[src/rtl/sdram_pkg.sv]
// Shared definitions for the SDRAM request arbiter: bus widths, FSM encoding
// and requester port identifiers.
package sdram_pkg;

  localparam int ADDR_W_DEF = 24;
  localparam int DATA_W_DEF = 16;
  localparam int NUM_PORTS  = 2;

  typedef enum logic [1:0] {
    ST_IDLE      = 2'd0,
    ST_ISSUE     = 2'd1,
    ST_WAIT_DONE = 2'd2,
    ST_RESP      = 2'd3
  } arb_state_e;

  localparam logic PORT_I = 1'b0;
  localparam logic PORT_D = 1'b1;

  function automatic logic [NUM_PORTS-1:0] port_onehot(input logic port);
    return port ? 2'b10 : 2'b01;
  endfunction

endpackage

[src/rtl/rr_arb2.sv]
// Two-way round-robin grant. Purely combinational; the caller owns the
// last-grant pointer and decides when to advance it.
module rr_arb2
  import sdram_pkg::*;
(
  input  logic [NUM_PORTS-1:0] req,
  input  logic                 last_grant,
  output logic [NUM_PORTS-1:0] grant
);

  always_comb begin
    grant = '0;
    if (req[PORT_I] && req[PORT_D]) begin
      // Contention: favour whichever port did not win last time.
      grant = port_onehot(~last_grant);
    end else if (req[PORT_I]) begin
      grant = port_onehot(PORT_I);
    end else if (req[PORT_D]) begin
      grant = port_onehot(PORT_D);
    end
  end

endmodule

[src/rtl/sdram_arb.sv]
// Merges the instruction-fetch and data ports onto the single SDRAM controller
// request interface, one transaction in flight, round-robin between ports.
module sdram_arb
  import sdram_pkg::*;
#(
  parameter int ADDR_W = ADDR_W_DEF,
  parameter int DATA_W = DATA_W_DEF
) (
  input  logic              clk,
  input  logic              rst_n,
  input  logic              i_req,
  input  logic [ADDR_W-1:0] i_addr,
  output logic              i_ack,
  output logic [DATA_W-1:0] i_rdata,
  input  logic              d_req,
  input  logic              d_we,
  input  logic [ADDR_W-1:0] d_addr,
  input  logic [DATA_W-1:0] d_wdata,
  output logic              d_ack,
  output logic [DATA_W-1:0] d_rdata,
  output logic [ADDR_W-1:0] c_addr,
  output logic [DATA_W-1:0] c_data_in,
  input  logic [DATA_W-1:0] c_data_out,
  output logic              c_read_req,
  output logic              c_write_req,
  input  logic              c_busy
);

  arb_state_e state_q, state_d;
  logic       last_q, last_d;
  logic       port_q, port_d;
  logic       we_q, we_d;
  logic       rd_req_q, rd_req_d;
  logic       wr_req_q, wr_req_d;

  logic [ADDR_W-1:0] addr_q, addr_d;
  logic [DATA_W-1:0] wdata_q, wdata_d;

  logic [NUM_PORTS-1:0]             ack_q, ack_d;
  logic [NUM_PORTS-1:0][DATA_W-1:0] rdata_q, rdata_d;

  logic [NUM_PORTS-1:0] req_vec;
  logic [NUM_PORTS-1:0] grant;
  logic                 grant_d_port;
  logic                 grant_we;

  assign req_vec[PORT_I] = i_req;
  assign req_vec[PORT_D] = d_req;

  rr_arb2 u_rr_arb2 (
    .req        (req_vec),
    .last_grant (last_q),
    .grant      (grant)
  );

  assign grant_d_port = grant[PORT_D];
  assign grant_we     = grant_d_port & d_we;

  always_comb begin
    state_d  = state_q;
    last_d   = last_q;
    port_d   = port_q;
    we_d     = we_q;
    addr_d   = addr_q;
    wdata_d  = wdata_q;
    rd_req_d = rd_req_q;
    wr_req_d = wr_req_q;
    ack_d    = '0;
    rdata_d  = rdata_q;

    case (state_q)
      ST_IDLE: begin
        // A busy controller may be initialising, refreshing or finishing a
        // transaction abandoned by our reset, so never grant while it is busy.
        if (!c_busy && (grant != '0)) begin
          port_d   = grant_d_port;
          addr_d   = grant_d_port ? d_addr : i_addr;
          we_d     = grant_we;
          wdata_d  = grant_d_port ? d_wdata : '0;
          rd_req_d = ~grant_we;
          wr_req_d = grant_we;
          state_d  = ST_ISSUE;
        end
      end
      ST_ISSUE: begin
        if (c_busy) begin
          rd_req_d = 1'b0;
          wr_req_d = 1'b0;
          state_d  = ST_WAIT_DONE;
        end
      end
      ST_WAIT_DONE: begin
        if (!c_busy) begin
          ack_d[port_q] = 1'b1;
          if (!we_q) begin
            rdata_d[port_q] = c_data_out;
          end
          state_d = ST_RESP;
        end
      end
      ST_RESP: begin
        last_d  = port_q;
        state_d = ST_IDLE;
      end
      default: state_d = ST_IDLE;
    endcase
  end

  // Pointer resets to the instruction port so the data port wins first contention.
  always_ff @(posedge clk or negedge rst_n) begin
    if (!rst_n) begin
      state_q  <= ST_IDLE;
      last_q   <= PORT_I;
      port_q   <= PORT_I;
      we_q     <= 1'b0;
      addr_q   <= '0;
      wdata_q  <= '0;
      rd_req_q <= 1'b0;
      wr_req_q <= 1'b0;
      ack_q    <= '0;
      rdata_q  <= '0;
    end else begin
      state_q  <= state_d;
      last_q   <= last_d;
      port_q   <= port_d;
      we_q     <= we_d;
      addr_q   <= addr_d;
      wdata_q  <= wdata_d;
      rd_req_q <= rd_req_d;
      wr_req_q <= wr_req_d;
      ack_q    <= ack_d;
      rdata_q  <= rdata_d;
    end
  end

  assign c_addr      = addr_q;
  assign c_data_in   = wdata_q;
  assign c_read_req  = rd_req_q;
  assign c_write_req = wr_req_q;
  assign i_ack       = ack_q[PORT_I];
  assign d_ack       = ack_q[PORT_D];
  assign i_rdata     = rdata_q[PORT_I];
  assign d_rdata     = rdata_q[PORT_D];

endmodule

[config.mk]
export PLATFORM = ihp-sg13g2
export DESIGN_NAME = sdram_arb
export DESIGN_NICKNAME = d
export VERILOG_FILES = /design/src/rtl/sdram_pkg.sv /design/src/rtl/rr_arb2.sv /design/src/rtl/sdram_arb.sv
export SDC_FILE = /design/constraint.sdc
export NUM_CORES = 1
export LEC_CHECK = 0
export ABC_AREA = 1
export BUFFER_PORTS_ARGS = -buffer_cell sg13g2_buf_2
export CAP_MARGIN = 20
export CORE_MARGIN = 20
export CORE_UTILIZATION = 45
export DETAILED_ROUTE_END_ITERATION = 12
export GPL_TIMING_DRIVEN = 0
export PLACE_DENSITY_LB_ADDON = 0.3
export SYNTH_ARGS = -nofsm -noshare
export SYNTH_HDL_FRONTEND = slang
export SYNTH_SLANG_ARGS = --single-unit
[constraint.sdc]
create_clock -name clk -period 0.98 [get_ports clk]
set_input_delay 0.196 -clock clk [delete_from_list [all_inputs] [get_ports clk]]
set_output_delay 0.196 -clock clk [all_outputs]
set_load 0.1 [all_outputs]
==> impl_metrics.yaml, run 1 <==
timing:
  max_freq_mhz: 1047
  fanout_violations: 1
  tightest_slew_ns: 0.2455
  max_slew_margin_pct: 90.21
  finalSetupViolations: 0
  hold_ws_ns: 0.04310
  period_needed_ns: 0.9550
  rsz0062_at_grt: "yes"
  layout_setup_ws_ns: 0.02499
  slew_violations: 0
  post-route-period-util_pct: 97.45
  timing_hold_violations_final: 0
  clock_skew_ns: 0.004653
yosys:
  synthMuxAreaShare_pct: 0.2672
  synth-simple-area-share_pct: 30.22
  avgSynthCellArea_um2: 15.65
  netlist_instances: 434
  yosysWarnings: 1
  synth_compound_area_share_pct: 4.943
  synthXorXnorAreaFrac_pct: 0
  synth_comb_area_leader: "simple AND/OR/NAND/NOR gates"
  synthesis.area_um2: 6791
  ys_types: 18
  syn_nets: 520
  synth-seq-cells: 81
  synth-seq-area-share_pct: 58.43
final_layout:
  postLayoutCellArea_um2: 9816
  finalNonFillerCells: 685
  nets: 758
  area_growth_pct: 44.54
  antenna_cells: 0
  layout_common_cells: "178 x nand2_1, 137 x buf_2, 78 x dfrbpq_1"
  final_common_cell: "nand2_1"
  drive_above_1_share_pct: 36.20
global_route:
  grt_pass1_vias: 3937
  globalRouteOverflowTotal: 0
  grtUsageTotal_pct: 9.020
  grt_max_degree: 17
  grt_pass1_wl_um: 26630
  grt_antenna_before_repair: 0
clock_tree:
  htreeDepth: 4
  path_clk_slew_ns: 0.04
  cts_tree: "built"
  cts_inserted_buffers: 17
  cts_root_buf: "buf_4"
  holdBufCountCts: 0
  clock_path_buffers: 2
  numClockSinks: 81
  clk-insertion-delay-late_ns: 0.33
power:
  cellPowerDensity_nw_per_um2: 1814
  leakage_nw: 361.7
  seqPwrFrac_pct: 39.7
  p_comb_share_pct: 48.0
  p_int_w: 0.01004
  total_power_w: 0.01781
  netSwitchingFraction_pct: 43.62
  p_switching_w: 0.007768
  clkPwrFrac_pct: 12.3
  irDropWorstVdd_v: 0.05299
outcome:
  violations: "max-fanout violations"
  status: "complete, but fails checks"
die:
  die_y_um: 162.9
  start_util_pct: 47.35
  die_w_um: 162.9
  die_area_um2: 26520
  core_area_um2: 14340
  row_count: 31
  num_tap_cells: 0
  pin_count: 162
critical_path:
  crit_slowest_cell: "dfrbpq_2"
  crit_chain: "inv_4 -> nor2_2 -> inv_2 -> nor2_2 -> buf_8 -> nand2_2 -> buf_8 -> buf_16 -> nand2_2 -> nand2_1"
  cp_max_fo: 8
  crit_family: "buffers and inverters"
  arrival_ns: 1.17
  critical_path_class: "reg2reg"
  cp_slowest_stage_delay_ns: 0.21
  end_kind: "register"
  path_buf_inv: 5
  required_ns: 1.20
  cp-start-kind: "register"
placed_design:
  port_buffers: 160
  place_ws_ns: -0.3402
  gp_congestion: 0.5983
  dpl_cell_area_um2: 8533
  dp.cells: 634
  dp.final_hpwl_um: 13910
drt:
  dr.pass1.iters: 4
  wl_um: 17900
  final_antenna_net_count: 0
  num_vias: 3652
  drc: 0
  wire_per_inst_um: 26.14
  vias_per_cell: 5.331
  drt_iter0_drc: 175
flow_run:
  maxCapViolCount: 0
worst_hold_path:
  hold_class: "in2reg"
worst paths after layout:
path / endpoint / start / slack, ns / cells past startpoint
worst max-delay path: d_rdata[8] / state_q[1] / 0.02 / 10
worst min-delay path: d_rdata[12] / c_data_out[12] / 0.04 / 3
min in group asynchronous: d_rdata[6] / rst_n / 0.30 / 2
max in group asynchronous: c_addr[12] / rst_n / 0.11 / 4
worst max register to register: d_rdata[8] / state_q[1] / 0.02 / 10
worst min register to register: d_rdata[12] / d_rdata[12] / 0.29 / 2
metal layers:
metal   GRT usage [%]  wire [um]
Metal2          21.82       9212
Metal3          15.02       8167
Metal4              0        523
Metal5              0          0
through the flow:
stage	utilization, %	TNS, ns
2_1_floorplan	-	0
3_3_place_gp	57.47	-40.22
3_5_place_dp	59.49	-19.77
4_1_cts	64.38	0
5_1_grt	68.44	-0.5121
6_report	68.44	0
state kept, by name, indices dropped and copies added (netlist names), 2 cells and up:
signal,count
c_data_in,16
state_q,2
c_addr,24
d_rdata,16
ack_q,2
i_rdata,16
timing repair:
action	4_1_cts	5_1_grt
endpoints found under the setup margin	74	105
resized for setup	44	86
setup buffers	8	11
gates cloned	0	0
pin swaps	4	12
cell type report:
cell class / instances / area (um^2)
Buffer: 27 / 379.2
Inverter: 23 / 136.1
Clock buffer: 17 / 391.9
Clock inverter: 15 / 81.65
Sequential cell: 81 / 3974
Multi-Input combinational cell: 303 / 2468
Fill cell: 692 / 4527
Timing Repair Buffer: 219 / 2386
power by group through the flow:
stage	clock network (W)	registers, W	logic (W)
6_report	0.00219	0.00707	0.00855
5_1_grt	0.00235	0.00717	0.00897
4_1_cts	0.00223	0.00702	0.00801
3_5_place_dp	0	0.00703	0.00782
3_3_place_gp	0	0.00700	0.00762
2_1_floorplan	0	0.0117	0.00130
worst reg2reg max path, stage by stage, from the launching register on:
cell      delay [ns]
dfrbpq_2        0.21
inv_4           0.04
nor2_2          0.07
inv_2           0.04
nor2_2          0.08
buf_8           0.10
nand2_2         0.06
buf_8           0.09
buf_16          0.08
nand2_2         0.03
nand2_1         0.05
cell families after synthesis:
family,after synthesis
AND/OR/NAND/NOR,265
flip-flops,81
buffers and inverters,50
AO/OA/AOI/OAI,37
multiplexers,1
cells in the mapped netlist:
cell type | number | area [um^2]
buf_8 | 4 | 94.35
nand2_2 | 1 | 10.89
o21ai_1 | 36 | 326.6
buf_4 | 2 | 29.03
nand2b_1 | 1 | 9.072
nand3_1 | 57 | 517.1
nor2_1 | 6 | 43.55
buf_2 | 7 | 63.50
nor2_2 | 2 | 21.77
mux2_1 | 1 | 18.14
dfrbpq_1 | 81 | 3968
a21oi_1 | 1 | 9.072
nor3_2 | 1 | 16.33
inv_1 | 21 | 114.3
buf_1 | 14 | 101.6
nand2_1 | 195 | 1415
inv_2 | 2 | 14.52
nor2b_1 | 2 | 18.14
No activity file was read; power rests on OpenSTA's default activity.
==> run 2, diff against run 1 <==
==> constraint.sdc (replaced) <==
create_clock -name clk -period 1 [get_ports clk]
set_input_delay 0.2 -clock clk [delete_from_list [all_inputs] [get_ports clk]]
set_output_delay 0.2 -clock clk [all_outputs]
set_load 0.1 [all_outputs]
==> run 2 against run 1 <==
Effect of this change: highest routed layer is now Metal5; core utilization fell by 2.3 points; global-route usage about the same; sequential cell count unchanged; the run still ends with max-fanout violations unresolved; critical endpoint is now d_rdata[13].
==> impl_metrics.yaml, run 2 (synthesis gave the netlist of run 1 again) <==
power:
  cellPowerDensity_nw_per_um2: 1796
  p_switching_w: 0.007565
  p_comb_share_pct: 46.9
  p_int_w: 0.009468
  clkPwrFrac_pct: 12.6
  irDropWorstVdd_v: 0.04631
  leakage_nw: 372.5
  netSwitchingFraction_pct: 44.41
  seqPwrFrac_pct: 40.5
  total_power_w: 0.01703
global_route:
  grt_antenna_before_repair: 0
  grt_max_degree: 17
  grtUsageTotal_pct: 8.971
  globalRouteOverflowTotal: 0
  grt_pass1_wl_um: 26540
  grt_pass1_vias: 3924
critical_path:
  r2r_start: "state_q[1]"
  critical_path_class: "reg2reg"
  crit_start: "state_q[1]"
  required_ns: 1.22
  r2r-end: "d_rdata[13]"
  reg2reg_slack_ns: 0.04
  arrival_ns: 1.17
  cp-start-kind: "register"
  end_kind: "register"
  cp_max_fo: 8
  r2r_cells: 10
  endpoint: "d_rdata[13]"
drt:
  vias_per_cell: 5.338
  wire_per_inst_um: 25.81
  wl_um: 17630
  drt_iter0_drc: 152
  num_vias: 3646
  drc: 0
  dr.pass1.iters: 4
  final_antenna_net_count: 0
clock_tree:
  cts_inserted_buffers: 17
  clock_path_buffers: 2
  cts_tree: "built"
  htreeDepth: 4
  path_clk_slew_ns: 0.04
  clk-insertion-delay-late_ns: 0.33
  numClockSinks: 81
  cts_root_buf: "buf_4"
final_layout:
  layout_common_cells: "183 x nand2_1, 178 x buf_2, 79 x dfrbpq_1"
  drive_above_1_share_pct: 35.29
  final_common_cell: "nand2_1"
  area_growth_pct: 39.65
  largest_reg_flops: 24
  nets: 756
  fill_cells: 722
  antenna_cells: 0
  postLayoutCellArea_um2: 9484
placed_design:
  port_buffers: 160
  dpl_cell_area_um2: 8533
  dp.final_hpwl_um: 13910
  gp_congestion: 0.5983
die:
  start_util_pct: 47.35
  die_w_um: 162.9
  die_area_um2: 26520
  row_count: 31
  pin_count: 162
  core_area_um2: 14340
  die_y_um: 162.9
  num_tap_cells: 0
timing:
  max_freq_mhz: 1045
  fanout_violations: 1
  finalSetupViolations: 0
  tightest_slew_ns: 0.2409
  period_needed_ns: 0.9569
  post-route-period-util_pct: 95.69
  timing_hold_violations_final: 0
  slew_violations: 0
  rsz0062_at_grt: "yes"
  max_slew_margin_pct: 90.39
  clock_skew_ns: 0.003788
flow_run:
  maxCapViolCount: 0
worst_hold_path:
  min_from: "c_data_out[12]"
  hold_class: "in2reg"
outcome:
  status: "complete, but fails checks"
  violations: "max-fanout violations"
run 2: cell count changes in the layout (fill, tap and decap cells not counted):
| cell | delta |
|---|---|
| buf_1 | -1 |
| buf_16 | -1 |
| buf_2 | +41 |
| buf_4 | -37 |
| buf_8 | -4 |
| dfrbpq_1 | +1 |
| dfrbpq_2 | -1 |
| nand2_1 | +5 |
| nand2_2 | -5 |
run 2: per-layer routing:
metal	share of wire (%)	track usage, %	vias to the layer above	wire [um]
Metal1	-	-	1929	-
Metal5	0.11	0	-	20
Metal4	1.3	0	2	230
Metal3	46	15.02	45	8061
Metal2	53	21.60	1670	9315
run 2: area by class of cell:
cell class | count | area, um^2 | share of cell area (%)
flip-flops and latches | 81 | 3972 | 41.88
clock inverters | 15 | 81.65 | 0.8609
repair buffers | 217 | 2117 | 22.33
clock buffers | 17 | 391.9 | 4.132
inverters | 23 | 136.1 | 1.435
plain buffers | 27 | 335.7 | 3.539
multi-input cells | 303 | 2449 | 25.83
run 2: repair_timing:
action	4_1_cts	5_1_grt
hold buffers	0	0
setup buffers	6	11
gates resized for setup	39	38
hold endpoints to repair	0	0
endpoints found under the setup margin	72	71
pin swaps	4	9
run 2: power by group through the flow:
stage	clock, W	sequential (W)	combinational (W)
2_1_floorplan	0	0.0114	0.00128
3_3_place_gp	0	0.00686	0.00746
3_5_place_dp	0	0.00689	0.00766
4_1_cts	0.00218	0.00688	0.00783
5_1_grt	0.00231	0.00699	0.00839
6_report	0.00215	0.00689	0.00799
run 2: per-stage QoR:
stage	hold slack (ns)	setup WS, ns	utilization (%)	std cells	setup TNS [ns]
floorplan	0.2884	0.09392	-	434	0
global placement	0.2740	-0.4392	57.47	594	-38.14
detailed placement	0.2777	-0.3242	59.49	634	-17.89
CTS	0.03017	0.00007239	64.21	672	0
global route	0.02682	-0.02338	66.12	683	-0.1713
finish	0.04639	0.04312	66.12	683	0
run 2: critical path: stages (launching register included):
cell and delay (ns):
dfrbpq_2 0.21, inv_4 0.04, nor2_2 0.07, inv_2 0.04, nor2_2 0.07, buf_8 0.10, nand2_2 0.06, buf_8 0.09
buf_16 0.08, nand2_1 0.04, nand2_1 0.04
run 2: how the worst min path moves through the flow:
stage	to	slack, ns	cells after the start
5_1_grt	i_rdata[5]	0.03	3
2_1_floorplan	port_q	0.29	2
3_3_place_gp	d_rdata[3]	0.27	2
6_report	d_rdata[12]	0.05	3
4_1_cts	d_rdata[12]	0.03	3
3_5_place_dp	d_rdata[12]	0.28	2
==> run 3, diff against run 2 <==
--- a/config.mk
+++ b/config.mk
@@ -9,7 +9,7 @@
 export BUFFER_PORTS_ARGS = -buffer_cell sg13g2_buf_2
 export CAP_MARGIN = 20
 export CORE_MARGIN = 20
-export CORE_UTILIZATION = 45
+export CORE_UTILIZATION = 50
 export DETAILED_ROUTE_END_ITERATION = 12
 export GPL_TIMING_DRIVEN = 0
 export PLACE_DENSITY_LB_ADDON = 0.3
==> constraint.sdc (replaced) <==
create_clock -name clk -period 0.9 [get_ports clk]
set_input_delay 0.18 -clock clk [delete_from_list [all_inputs] [get_ports clk]]
set_output_delay 0.18 -clock clk [all_outputs]
set_load 0.1 [all_outputs]
==> run 3 against run 2 <==
Effect of this change: the flow finishes with violations (max-fanout violations, negative setup slack); critical path depth did not move; clock skew rose by 0.0055 ns; register-to-register slack got worse by 0.18 ns; core utilization rose by 21 points; first-iteration DRC count rose to 2.7 times the previous value; maximum frequency fell by 7.7%; combinational power rose by 50%; total power rose by 33%; final area rose by 21%; critical endpoint is now d_rdata[8].
==> impl_metrics.yaml, run 3 (synthesis gave the netlist of run 1 again) <==
global_route:
  globalRouteOverflowTotal: 0
  grt_antenna_before_repair: 0
  grt_pass1_vias: 3984
  grt_pass1_wl_um: 28810
  grtUsageTotal_pct: 10.83
  grt_max_degree: 17
timing:
  finalSetupViolations: 63
  clock_skew_ns: 0.009286
  final.setup.tns_ns: -2.846
  post-route-period-util_pct: 115.2
  layout_setup_ws_ns: -0.1371
  period_needed_ns: 1.037
  timing_hold_violations_final: 0
  max_freq_mhz: 964.2
  rsz0062_at_grt: "yes"
  hold_ws_ns: 0.02084
  fanout_violations: 1
  tightest_slew_ns: 0.2786
  slew_violations: 0
  max_slew_margin_pct: 88.89
critical_path:
  crit_start: "state_q[1]"
  required_ns: 1.11
  path_buf_inv: 5
  r2r_start: "state_q[1]"
  reg2reg_slack_ns: -0.14
  crit_slowest_cell: "dfrbpq_2"
  crit_chain: "inv_4 -> nor2_2 -> inv_2 -> nor2_2 -> buf_8 -> nand2_2 -> buf_8 -> buf_16 -> nand2_2 -> nand2_1"
  cp_max_fo: 8
  cp_slowest_stage_delay_ns: 0.20
  cp-start-kind: "register"
  end_kind: "register"
  arrival_ns: 1.25
  critical_path_class: "reg2reg"
  crit_family: "buffers and inverters"
final_layout:
  area_growth_pct: 69.28
  layout_common_cells: "144 x nand2_1, 115 x buf_8, 95 x buf_2"
  antenna_cells: 0
  finalNonFillerCells: 702
  final_common_cell: "nand2_1"
  nets: 775
  largest_reg_flops: 24
  drive_above_1_share_pct: 44.87
clock_tree:
  path_clk_slew_ns: 0.04
  cts_inserted_buffers: 17
  clock_path_buffers: 2
  numClockSinks: 81
  cts_root_buf: "buf_4"
  htreeDepth: 4
  cts_tree: "built"
  clk-insertion-delay-late_ns: 0.34
worst_hold_path:
  hold_class: "in2reg"
  min_from: "c_data_out[10]"
power:
  p_switching_w: 0.009459
  leakage_nw: 261.9
  p_int_w: 0.01323
  netSwitchingFraction_pct: 41.70
  cellPowerDensity_nw_per_um2: 1973
  irDropWorstVdd_v: 0.02076
  clkPwrFrac_pct: 10.9
  p_comb_share_pct: 52.9
  seqPwrFrac_pct: 36.2
die:
  pin_count: 162
  num_tap_cells: 0
  start_util_pct: 51.56
  die_area_um2: 24510
  die_y_um: 156.5
  die_w_um: 156.5
  row_count: 30
  core_area_um2: 13170
placed_design:
  place_ws_ns: -0.4022
  gp_congestion: 0.5917
  port_buffers: 160
  dp.final_hpwl_um: 13810
  dp.cells: 634
drt:
  drt_iter0_drc: 412
  drc: 0
  num_vias: 4206
  final_antenna_net_count: 0
  wire_per_inst_um: 32.82
  wl_um: 23040
  vias_per_cell: 5.991
  dr.pass1.iters: 4
outcome:
  status: "complete, but fails checks"
  violations: "max-fanout violations, negative setup slack"
flow_run:
  maxCapViolCount: 0
[run 3: cell count changes in the layout (fill, tap and decap cells not counted), moves of 8 or more]
cell / change
buf_2: -83
buf_8: +82
nand2_1: -39
nand2_2: +39
dfrbpq_1: -21
dfrbpq_2: +21
buf_16: +13
buf_1: +8
[run 3: cell type report]
| cell class | instances | area [um^2] |
|---|---|---|
| clock inverter | 15 | 81.65 |
| inverter | 23 | 141.5 |
| clock buffer | 17 | 391.9 |
| fill | 369 | 1677 |
| sequential | 81 | 4010 |
| buffer | 25 | 500.8 |
| multi-input combinational | 303 | 2602 |
| timing repair buffer | 238 | 3769 |
[run 3: through the flow]
stage	total power (W)	utilization [%]	cell area [um^2]
after CTS	0.02025	78.50	10340
after global placement	0.01589	62.58	8243
after floorplan	0.01412	-	6791
after detailed placement	0.01617	64.78	8533
after global routing	0.02329	87.27	11500
final	0.02268	87.27	11500
[run 3: worst reg2reg max path: cells and delay by family (launching register included)]
kind / cells / stage delay [ns]
AND/OR/NAND/NOR: 5 / 0.35
buffers and inverters: 5 / 0.36
flip-flops: 1 / 0.20
[run 3: final timing paths]
kind                                to  depth (start not counted)
max                         d_rdata[8]                         10
min                        d_rdata[10]                          3
max reg2reg                 d_rdata[8]                         10
min reg2reg                d_rdata[14]                          2
max in group asynchronous   i_rdata[2]                          4
min in group asynchronous    c_addr[9]                          2
[run 3: routing by layer]
layer   global-route usage (%)  routed length [um]  up-vias
Metal5                       0                  36        -
Metal4                  0.7787                1603        6
Metal3                   16.16                8992      226
Metal2                   27.88               12410     2006
Metal1                       -                   -     1968
[run 3: what timing repair did]
action | in CTS | in global routing
setup endpoints to repair | 153 | 152
hold buffers | 0 | 1
setup buffers | 31 | 13
resized for setup | 192 | 154
hold endpoints to repair | 0 | 1
pin swaps | 22 | 18
[run 3: power by group through the flow]
stage / logic [W] / registers (W) / clock network (W)
5_1_grt: 0.0124 / 0.00831 / 0.00261
3_3_place_gp: 0.00827 / 0.00762 / 0
4_1_cts: 0.0101 / 0.00775 / 0.00240
3_5_place_dp: 0.00852 / 0.00766 / 0
6_report: 0.0120 / 0.00821 / 0.00247
2_1_floorplan: 0.00142 / 0.0127 / 0
